**src/rtl/gate_model_test_sequencer.sv**
```systemverilog
// Stimulus sequencer for a combinational gate-library model.
// Sweeps an inclusive (possibly wrapping) input-vector range. Each vector is
// held for a fixed settle time before the model's response is captured. The
// capture is then streamed out over valid/ready and folded into a MISR
// signature.
module gate_model_test_sequencer #(
    parameter int unsigned IN_W   = 21,
    parameter int unsigned OUT_W  = 10,  // must not exceed SIG_W
    parameter int unsigned SETTLE = 2,   // settle cycles per vector, at least 1
    parameter int unsigned SIG_W  = 16
) (
    input  logic                   clk,
    input  logic                   rst,
    input  logic                   start,
    input  logic [IN_W-1:0]        first_vec,
    input  logic [IN_W-1:0]        last_vec,
    output logic [IN_W-1:0]        dut_in,
    input  logic [OUT_W-1:0]       dut_out,
    output logic                   resp_valid,
    output logic [IN_W+OUT_W-1:0]  resp_data,
    input  logic                   resp_ready,
    output logic                   busy,
    output logic                   done,
    output logic [SIG_W-1:0]       signature,
    output logic [IN_W:0]          vec_count
);

    typedef enum logic [2:0] {
        S_IDLE,
        S_APPLY,
        S_SETTLE,
        S_CAPTURE,
        S_HOLD,
        S_DONE
    } state_t;

    // The settle counter runs 0 .. SETTLE-1.
    localparam int unsigned CNT_W = (SETTLE > 1) ? $clog2(SETTLE) : 1;
    localparam logic [CNT_W-1:0] SETTLE_LAST = CNT_W'(SETTLE - 1);

    // Feedback taps for x^16+x^15+x^13+x^4+1: state bits 15, 14, 12 and 3.
    localparam logic [SIG_W-1:0] MISR_TAPS = SIG_W'(16'hD008);

    state_t                  state_q, state_d;
    logic [IN_W-1:0]         dut_in_q, dut_in_d;
    logic [IN_W-1:0]         last_q, last_d;
    logic                    valid_q, valid_d;
    logic [IN_W+OUT_W-1:0]   data_q, data_d;
    logic                    busy_q, busy_d;
    logic [SIG_W-1:0]        sig_q, sig_d;
    logic [IN_W:0]           count_q, count_d;
    logic [CNT_W-1:0]        cnt_q, cnt_d;

    logic                    xfer;
    logic                    misr_fb;

    assign xfer    = valid_q & resp_ready;
    assign misr_fb = ^(sig_q & MISR_TAPS);

    // State register and all datapath registers, asynchronously cleared.
    // NOTE: sequential state is assigned with <= so every register samples
    // the pre-edge values, independent of statement order.
    always_ff @(posedge clk or posedge rst) begin
        if (rst) begin
            state_q  <= S_IDLE;
            dut_in_q <= '0;
            last_q   <= '0;
            valid_q  <= 1'b0;
            data_q   <= '0;
            busy_q   <= 1'b0;
            sig_q    <= '0;
            count_q  <= '0;
            cnt_q    <= '0;
        end else begin
            state_q  <= state_d;
            dut_in_q <= dut_in_d;
            last_q   <= last_d;
            valid_q  <= valid_d;
            data_q   <= data_d;
            busy_q   <= busy_d;
            sig_q    <= sig_d;
            count_q  <= count_d;
            cnt_q    <= cnt_d;
        end
    end

    // Next-state and datapath update for the sweep sequence.
    always_comb begin
        // NOTE: every target gets a hold-value default first, so no path
        // through the case statement can leave one unassigned (no latches).
        state_d  = state_q;
        dut_in_d = dut_in_q;
        last_d   = last_q;
        valid_d  = valid_q;
        data_d   = data_q;
        busy_d   = busy_q;
        sig_d    = sig_q;
        count_d  = count_q;
        cnt_d    = cnt_q;

        unique case (state_q)
            S_IDLE: begin
                if (start) begin
                    last_d   = last_vec;
                    dut_in_d = first_vec;
                    sig_d    = '0;
                    count_d  = '0;
                    busy_d   = 1'b1;
                    state_d  = S_APPLY;
                end
            end

            S_APPLY: begin
                cnt_d   = '0;
                state_d = S_SETTLE;
            end

            S_SETTLE: begin
                if (cnt_q == SETTLE_LAST) begin
                    state_d = S_CAPTURE;
                end else begin
                    cnt_d = cnt_q + CNT_W'(1);
                end
            end

            S_CAPTURE: begin
                sig_d   = {sig_q[SIG_W-2:0], misr_fb} ^ SIG_W'(dut_out);
                count_d = count_q + (IN_W + 1)'(1);
                data_d  = {dut_in_q, dut_out};
                valid_d = 1'b1;
                state_d = S_HOLD;
            end

            S_HOLD: begin
                if (xfer) begin
                    valid_d = 1'b0;
                    if (dut_in_q == last_q) begin
                        // busy drops as DONE is entered, so it is low for the done pulse.
                        busy_d  = 1'b0;
                        state_d = S_DONE;
                    end else begin
                        // Wraps all-ones to zero, which makes first > last a legal sweep.
                        dut_in_d = dut_in_q + IN_W'(1);
                        state_d  = S_APPLY;
                    end
                end
            end

            S_DONE: begin
                busy_d  = 1'b0;
                state_d = S_IDLE;
            end

            default: begin
                state_d = S_IDLE;
            end
        endcase
    end

    assign dut_in     = dut_in_q;
    assign resp_valid = valid_q;
    assign resp_data  = data_q;
    assign busy       = busy_q;
    assign done       = (state_q == S_DONE);
    assign signature  = sig_q;
    assign vec_count  = count_q;

endmodule

```
**config.mk**
```make
export PLATFORM = asap7
export DESIGN_NAME = gate_model_test_sequencer
export DESIGN_NICKNAME = d
export VERILOG_FILES = /design/src/rtl/gate_model_test_sequencer.sv
export SDC_FILE = /design/constraint.sdc
export NUM_CORES = 1
export LEC_CHECK = 0
export ABC_AREA = 1
export BUFFER_PORTS_ARGS = -buffer_cell BUFx4_ASAP7_75t_R
export CORE_UTILIZATION = 57
export CORNER = BC
export CTS_BUF_LIST = BUFx16f_ASAP7_75t_R
export CTS_CLUSTER_DIAMETER = 5
export CTS_CLUSTER_SIZE = 10
export DETAILED_ROUTE_END_ITERATION = 6
export PLACE_DENSITY = 0.86
export SLEW_MARGIN = 20
export SYNTH_ARGS = -nofsm -noshare
export SYNTH_HDL_FRONTEND = slang
export SYNTH_SLANG_ARGS = --single-unit
```
**constraint.sdc**
```tcl
# times in ps, capacitances in fF
create_clock -name clk -period 260 [get_ports clk]
set_input_delay 13 -clock clk [delete_from_list [all_inputs] [get_ports clk]]
set_output_delay 13 -clock clk [all_outputs]
set_load 2 [all_outputs]
```
==> out/metrics.cfg, run 1 <==
[worst_setup_path]
critPathArrivalTime_ps=271
cp_top_family=simple AND/OR/NAND/NOR gates
cpPeakStageDelay_ps=56
cpMostUsedCell=NAND2x1
end_kind=flip-flop
path_cells=NOR2x1, NAND2x1, NOR2x1, NAND2x1, NOR2x1, XOR2x2, OAI21x1, NAND2x1, NAND2x1
start_kind=flip-flop
worstSetupPathType=reg -> reg
crit_required_ps=289
cp_slowest_cell=DFFASRHQNx1
path_max_fanout=5
crit_buf_inv=0

[drt]
drtPass1Iterations=4
wire_per_inst_um=1.94
num_vias=7841
totalWireLength_um=2290
postRouteAntennaNets=0
vias_per_cell=6.62
drt_first_iter_violations=274
drc=0

[logic_synthesis]
ys_types=35
syn-cell-area_um2=101
netlist_instances=755
synthFlopType=DFFASRHQNx1
synth_area_leaders=DFFASRHQNx1 (44%), NAND2x1 (7.8%), NOR2x1 (6.6%), AO21x1 (6.5%), AND3x1 (5.5%)
synth_most_common_cell=INVx1
synth_area_leader_cell=DFFASRHQNx1
ys_seq_area_frac=0.439
ys_warn_count=1
synthTopCellsByCount=INVx1 (118), DFFASRHQNx1 (117), NAND2x1 (90)
synth_top_area_share=0.439
ys_ff_latch=117
async_flop_share=1.00
avgSynthCellArea_um2=0.134

[clock_network]
clockBufferDepth=2
clk_pin_slew_ps=10
clock-sinks=117
cts_repair_resize_count=0
cts_root_buffer=BUFx16f
tritoncts=done
h-tree-depth=4
cts_setup_buffers=0
cts_buffers=17
clock_latency_ps=47

[place]
dp_hpwl_um=1660
numPortBuffers=148
gp_congestion=0.587
placed_area_um2=123
placedCellCount=1099

[timing]
hold_violations=7
period_minus_slack_ps=242
rsz0062_at_grt=false
fmax_mhz=4130
hold_slack_ps=-1.68
clock_skew_ps=4.52
slew_headroom=0.603
worst_slew_pin_slew_ps=127
tns_ps=0
fin_crit_sh=0.931
slew_violations=0
setup_viol=0

[global_routing]
grt_first_pass_wirelength_um=3600
overflow=0
grt_pass1_vias=7386
grt_max_degree=55
grtUsageTotal=0.122

[power_and_ir_drop]
powerDensity_nw_per_um2=31900
p_total_mw=4.25
p_leak_nw=71.2
vdd_ir_drop_max_mv=9.09

[floorplan]
rows=49
initial_utilization=0.575
core_region_area_um2=176
pin_count=149
die_height_um=15.3
die_area_um2=235
die_x_um=15.3

[run_status]
violations=negative hold slack
outcome=finished, violations left

[hold_path]
min_path_type=in -> async

[finish]
n_fill_cell=879
seq_area_um2=44.4
post-route-cell-area_um2=133
drive_gt1_frac=0.318
fin_nets=1130
area_growth_pct=31.9
multi_input_area_um2=48.4
n_antenna_cell=0
final_cells=1184

[run]
maxCapViolCount=0

stage by stage:
stage	utilization	worst slack [ps]
finish	0.759	17.8
CTS	0.759	20.6
floorplan	-	30.3
global route	0.759	12.5
detailed placement	0.699	23.9
global placement	0.699	26.2
logic make-up after synthesis:
kind of cell / after synthesis / synth area share
and+or+nand+nor: 299 / 0.276
buffers and inverters: 157 / 0.0821
AOI/OAI and AO/OA: 149 / 0.152
DFF: 117 / 0.439
xor gates and xnor gates: 32 / 0.0509
other: 1 / 0.000433
cells in the final DEF, fill, tap and decap left out:
cell type	instances
INVx3	6
AO22x1	1
OAI22x1	5
OR3x1	1
OAI21x1	8
XNOR2x2	4
OA211x2	1
BUFx3	12
BUFx4	148
OA21x2	7
INVx4	2
NOR2x1	76
BUFx16f	17
INVx5	4
XOR2x1	1
DFFASRHQNx1	117
AND2x4	1
NAND3x1	3
AO21x1	75
NAND3x2	1
OR4x1	4
NOR3x1	3
BUFx2	54
AND2x2	26
INVx1	118
AO32x1	19
XOR2x2	27
AND4x1	6
NAND2x2	13
AND3x1	64
AOI22x1	3
INVx2	8
AOI21x1	30
NOR2x2	2
OR2x2	9
TIEHIx1	117
BUFx6f	3
NAND2x1	90
flip-flops by register name, indices dropped and copies added (netlist names):
register and count:
resp_valid 1, dut_in 21, cnt_q 1, resp_data 31, last_q 21, vec_count 22
state_q 3, signature 16, busy 1
worst min-delay path, delay by kind of cell:
family	cells	cell delay (ps)
buffers and inverters	3	56
final cells by class:
| cell class | instances | share of cell area |
|---|---|---|
| tie | 117 | 0.0384 |
| timing repair buffer | 217 | 0.154 |
| multi-input combinational | 480 | 0.363 |
| clock buffer | 17 | 0.0409 |
| inverter | 124 | 0.0418 |
| clock inverter | 14 | 0.00809 |
| sequential | 117 | 0.333 |
| tap | 98 | 0.0214 |
path summary, 6_finish.rpt:
path | start | to | slack [ps] | cells after the start
min in group clk | first_vec[16] | dut_in[16] | 1 | 5
setup / recovery | dut_in[0] | dut_in[15] | 18 | 9
max in group asynchronous | rst | vec_count[17] | 165 | 4
hold reg to reg | busy | busy | 39 | 1
setup reg to reg | dut_in[0] | dut_in[15] | 18 | 9
hold / removal | rst | resp_data[22] | -2 | 3
layer usage:
metal	vias to the layer above	GRT usage	routed length (µm)
M2	4237	0.265	740
M6	0	0	0
M5	0	0.0335	78
M1	2924	-	-
M4	105	0.0368	266
M7	-	0	0
M3	575	0.263	1210
power breakdown:
part	internal [mW]	leakage (nW)	switching [mW]
Combinational	0.997	52.1	1.12
Sequential	0.941	12.8	0.216
Clock	0.622	6.29	0.355
Total	2.56	71.2	1.69
repair_timing:
item | CTS | global route
hold buffers | 54 | 0
endpoints found under the hold margin | 84 | 0
endpoints found under the setup margin | 0 | 0
Power figures use the tool's default switching activity.
==> run 2, diff against run 1 <==
MAX_ROUTING_LAYER = M5   (was default)
==> run 2 against run 1 <==
Net effect: the run now ends clean; maximum frequency fell by 1.6%; count of clock-buffer cells in the layout stayed put; sequential power hardly changed; first-iteration DRC count fell by 21%; global-route usage rose by 3.7 points; critical path type unchanged.
==> out/metrics.cfg, run 2 (synthesis gave the netlist of run 1 again) <==
[floorplan]
die_area_um2=235
core_region_area_um2=176
die_height_um=15.3
rows=49
pin_count=149
die_x_um=15.3
initial_utilization=0.575

[hold_path]
hp-start=dut_out[5]
holdPathStages=4
min_path_type=in -> reg
holdPathEnd=signature[5]

[clock_network]
tritoncts=done
clk_pin_slew_ps=9
h-tree-depth=4
clock_latency_ps=49
clockBufferDepth=2
cts_buffers=17
cts_root_buffer=BUFx16f
clock-sinks=117

[timing]
clock_skew_ps=8.53
hold_slack_ps=2.31
slew_violations=0
period_minus_slack_ps=246
slew_headroom=0.590
setup_viol=0
worst_slew_pin_slew_ps=131
fin_crit_sh=0.946
tns_ps=0
hold_violations=0
setup_ws_ps=13.9
fmax_mhz=4060
rsz0062_at_grt=false

[global_routing]
grt_first_pass_wirelength_um=3620
grtUsageTotal=0.159
grt_pass1_vias=7443
overflow=0
grt_max_degree=66

[power_and_ir_drop]
powerDensity_nw_per_um2=31800
switching_share=0.397
p_clk_frac=0.230
vdd_ir_drop_max_mv=8.69
p_sw_mw=1.69
p_leak_nw=71.5
internal_power_mw=2.56
p_comb_frac=0.497
seqPwrFrac=0.272

[worst_setup_path]
r2r_cells=5
cp_top_family=simple AND/OR/NAND/NOR gates
critPathArrivalTime_ps=287
crit_required_ps=301
start_kind=flip-flop
crit_buf_inv=2
r2r-start=state_q[1]
path_max_fanout=30
end_kind=flip-flop
cp_slowest_cell=DFFASRHQNx1
cpPeakStageDelay_ps=57
path_cells=INVx1, AND3x1, BUFx3, NOR2x1, AO32x1
r2r-end=signature[15]
worstSetupPathType=reg -> reg
reg2reg_slack_ps=14

[drt]
drc=0
drtPass1Iterations=4
vias_per_cell=6.58
totalWireLength_um=2290
wire_per_inst_um=1.92
num_vias=7839
postRouteAntennaNets=0
drt_first_iter_violations=216

[place]
dpl_worst_slack_ps=23.2
placed_area_um2=123
dp_hpwl_um=1650
gp_congestion=0.646
numPortBuffers=148

[finish]
final_common_cell=BUFx4
multi_input_area_um2=48.4
n_antenna_cell=0
fin_util=0.762
largest_register_ffs=31
fin_nets=1136
area_growth_pct=32.4
most-common-layout-cells=BUFx4 (148), INVx1 (119), DFFASRHQNx1 (117), TIEHIx1 (117), NAND2x1 (90)
n_fill_cell=900
seq_area_um2=44.4
post-route-cell-area_um2=134
drive_gt1_frac=0.321

[run_status]
outcome=completed

[run]
maxCapViolCount=0

run 2: final cells by class:
cell class | instances | share of cell area
inverters | 124 | 0.0416
clock buffers | 17 | 0.0407
repair buffers | 223 | 0.157
tie cells | 117 | 0.0382
flip-flops and latches | 117 | 0.331
well taps | 98 | 0.0214
clock inverters | 15 | 0.00828
multi-input cells | 480 | 0.361
run 2: repair_timing:
action | CTS | global route
setup buffers | 0 | 0
endpoints found under the hold margin | 53 | 2
gates resized for setup | 0 | 0
hold buffers | 58 | 2
run 2: how the worst max path moves through the flow:
stage                     cells after the start  slack [ps]  startpoint            end
after detailed placement                      9          23   dut_in[0]     dut_in[15]
after CTS                                     9          20   dut_in[0]     dut_in[15]
final                                         5          14  state_q[1]  signature[15]
after global placement                        9          26   dut_in[0]     dut_in[15]
after global routing                          9          10  state_q[1]      dut_in[8]
after floorplan                               1          30         rst           busy
run 2: through the flow:
step	instances	total power, mW
detailed placement	1099	3.25
global placement	1099	3.24
floorplan	871	2.78
finish	1191	4.25
CTS	1189	4.26
global route	1191	4.39
run 2: power by group through the flow:
| stage | registers (mW) | clock network (mW) | logic [mW] |
|---|---|---|---|
| floorplan | 1.13 | 0 | 1.65 |
| detailed placement | 1.17 | 0 | 2.09 |
| global placement | 1.16 | 0 | 2.08 |
| global route | 1.17 | 1.01 | 2.20 |
| CTS | 1.16 | 0.982 | 2.12 |
| finish | 1.16 | 0.980 | 2.12 |
run 2: worst min-delay path: stages:
cell and delay, ps:
BUFx2 10, BUFx4 17, NAND2x1 6, AO32x1 18
run 2: routing by layer:
layer | GRT usage | routed length (µm) | up-vias
M6 | - | 0 | 0
M1 | - | - | 2937
M7 | - | 0 | -
M4 | 0.0349 | 273 | 103
M2 | 0.262 | 732 | 4205
M3 | 0.260 | 1190 | 594
M5 | 0.0413 | 95 | 0
==> run 3, diff against run 2 <==
==> constraint.sdc (replaced) <==
# times in ps, capacitances in fF
create_clock -name clk -period 260 [get_ports clk]
set_input_delay 52 -clock clk [delete_from_list [all_inputs] [get_ports clk]]
set_output_delay 52 -clock clk [all_outputs]
set_load 2 [all_outputs]
==> run 3 against run 2 <==
Net effect: wire length is 1.8% lower; hold slack better by 22 ps; clock power hardly changed; combinational power hardly changed; sequential power hardly changed; highest routed layer unchanged.
==> out/metrics.cfg, run 3 (synthesis gave the netlist of run 1 again) <==
[drt]
postRouteAntennaNets=0
drt_first_iter_violations=223
totalWireLength_um=2250
wire_per_inst_um=1.98
vias_per_cell=6.61
drc=0
drtPass1Iterations=4
routed.top_layer=M5
drt-m2-wl_um=757
m4WireLength_um=266
num_vias=7504
wl_m3_um=1130

[clock_network]
tritoncts=done
cts_root_buffer=BUFx16f
clock-sinks=117
clock_latency_ps=47
clockBufferDepth=2
h-tree-depth=4
clk_pin_slew_ps=8
cts_hold_buf=0
cts_buffers=17

[finish]
n_antenna_cell=0
fin_nets=1081
largest_register_ffs=31
final_common_cell=BUFx4
area_growth_pct=28.7
n_fill_cell=901
drive_gt1_frac=0.285
most-common-layout-cells=BUFx4 (148), INVx1 (119), DFFASRHQNx1 (117), TIEHIx1 (117), NAND2x1 (90)

[place]
dp_hpwl_um=1690
gp_congestion=0.633
numPortBuffers=148
dpl_worst_slack_ps=15.6

[worst_setup_path]
worstSetupPathType=reg -> out
start_kind=flip-flop
path_max_fanout=41
r2r-end=signature[12]
r2r_cells=6
crit_required_ps=208
end_kind=primary output
reg2reg_slack_ps=15
critPathArrivalTime_ps=198
r2r-start=state_q[1]

[timing]
hold_violations=0
fmax_mhz=3990
fin_crit_sh=0.963
setup_viol=0
hold_slack_ps=24.3
slew_violations=0
rsz0062_at_grt=false
tns_ps=0
period_minus_slack_ps=250
slew_headroom=0.582
clock_skew_ps=5.61
setup_ws_ps=9.53
worst_slew_pin_slew_ps=134

[floorplan]
core_region_area_um2=176
die_height_um=15.3
die_x_um=15.3
pin_count=149
die_area_um2=235
initial_utilization=0.575
rows=49

[global_routing]
grt_max_degree=46
grtUsageTotal=0.158
grt_first_pass_wirelength_um=3550
overflow=0
grt_pass1_vias=7095

[run]
maxCapViolCount=0

[hold_path]
min_path_type=in -> async

[run_status]
outcome=completed

[power_and_ir_drop]
p_leak_nw=69.5
vdd_ir_drop_max_mv=10.2
powerDensity_nw_per_um2=32700

==> run 3: critical path, stage by stage (launching register included) <==
cell and delay, ps:
DFFASRHQNx1 53, INVx1 15, BUFx5 33, AND3x1 29
BUFx4 22
==> run 3: metal layers <==
metal,GRT usage,up-vias
M7,-,-
M6,-,0
M5,0.0375,0
M4,0.0428,103
M3,0.247,516
M2,0.268,4058
M1,-,2827
==> run 3: area by class of cell <==
class / count / area (µm²) / share of cell area
Tie cell: 117 / 5.12 / 0.0394
Clock inverter: 15 / 1.14 / 0.00875
Timing Repair Buffer: 168 / 17.2 / 0.132
Multi-Input combinational cell: 480 / 48.4 / 0.372
Tap cell: 98 / 2.86 / 0.0220
Clock buffer: 17 / 5.45 / 0.0419
Sequential cell: 117 / 44.4 / 0.341
Inverter: 124 / 5.57 / 0.0428
==> run 3: repair_timing <==
item                                    CTS  global route
gates resized for setup                   2             1
endpoints found under the setup margin    1             1
setup buffers                             0             0
==> run 3: where the power goes <==
| part | internal [mW] | leakage [nW] | switching (mW) |
|---|---|---|---|
| registers | 0.941 | 12.8 | 0.220 |
| logic | 1.00 | 50.3 | 1.11 |
| clock network | 0.623 | 6.33 | 0.359 |
| total | 2.56 | 69.5 | 1.69 |
==> run 3: worst max-delay path by stage <==
stage,from,endpoint,slack [ps],depth (start not counted)
2_1_floorplan,state_q[1],dut_in[5],31,10
3_5_place_dp,state_q[1],signature[10],16,6
4_1_cts,state_q[0],done,4,4
6_report,state_q[0],done,10,4
5_1_grt,state_q[0],done,2,4
3_3_place_gp,state_q[1],signature[10],21,6
==> run 3: through the flow <==
step           std cells  utilization  instance area (µm²)  power [mW]
6_report            1136        0.740                  130        4.25
4_1_cts             1136        0.740                  130        4.26
3_5_place_dp        1104        0.702                  123        3.27
5_1_grt             1136        0.740                  130        4.39
2_1_floorplan        871            -                  106        2.77
3_3_place_gp        1104        0.702                  123        3.25
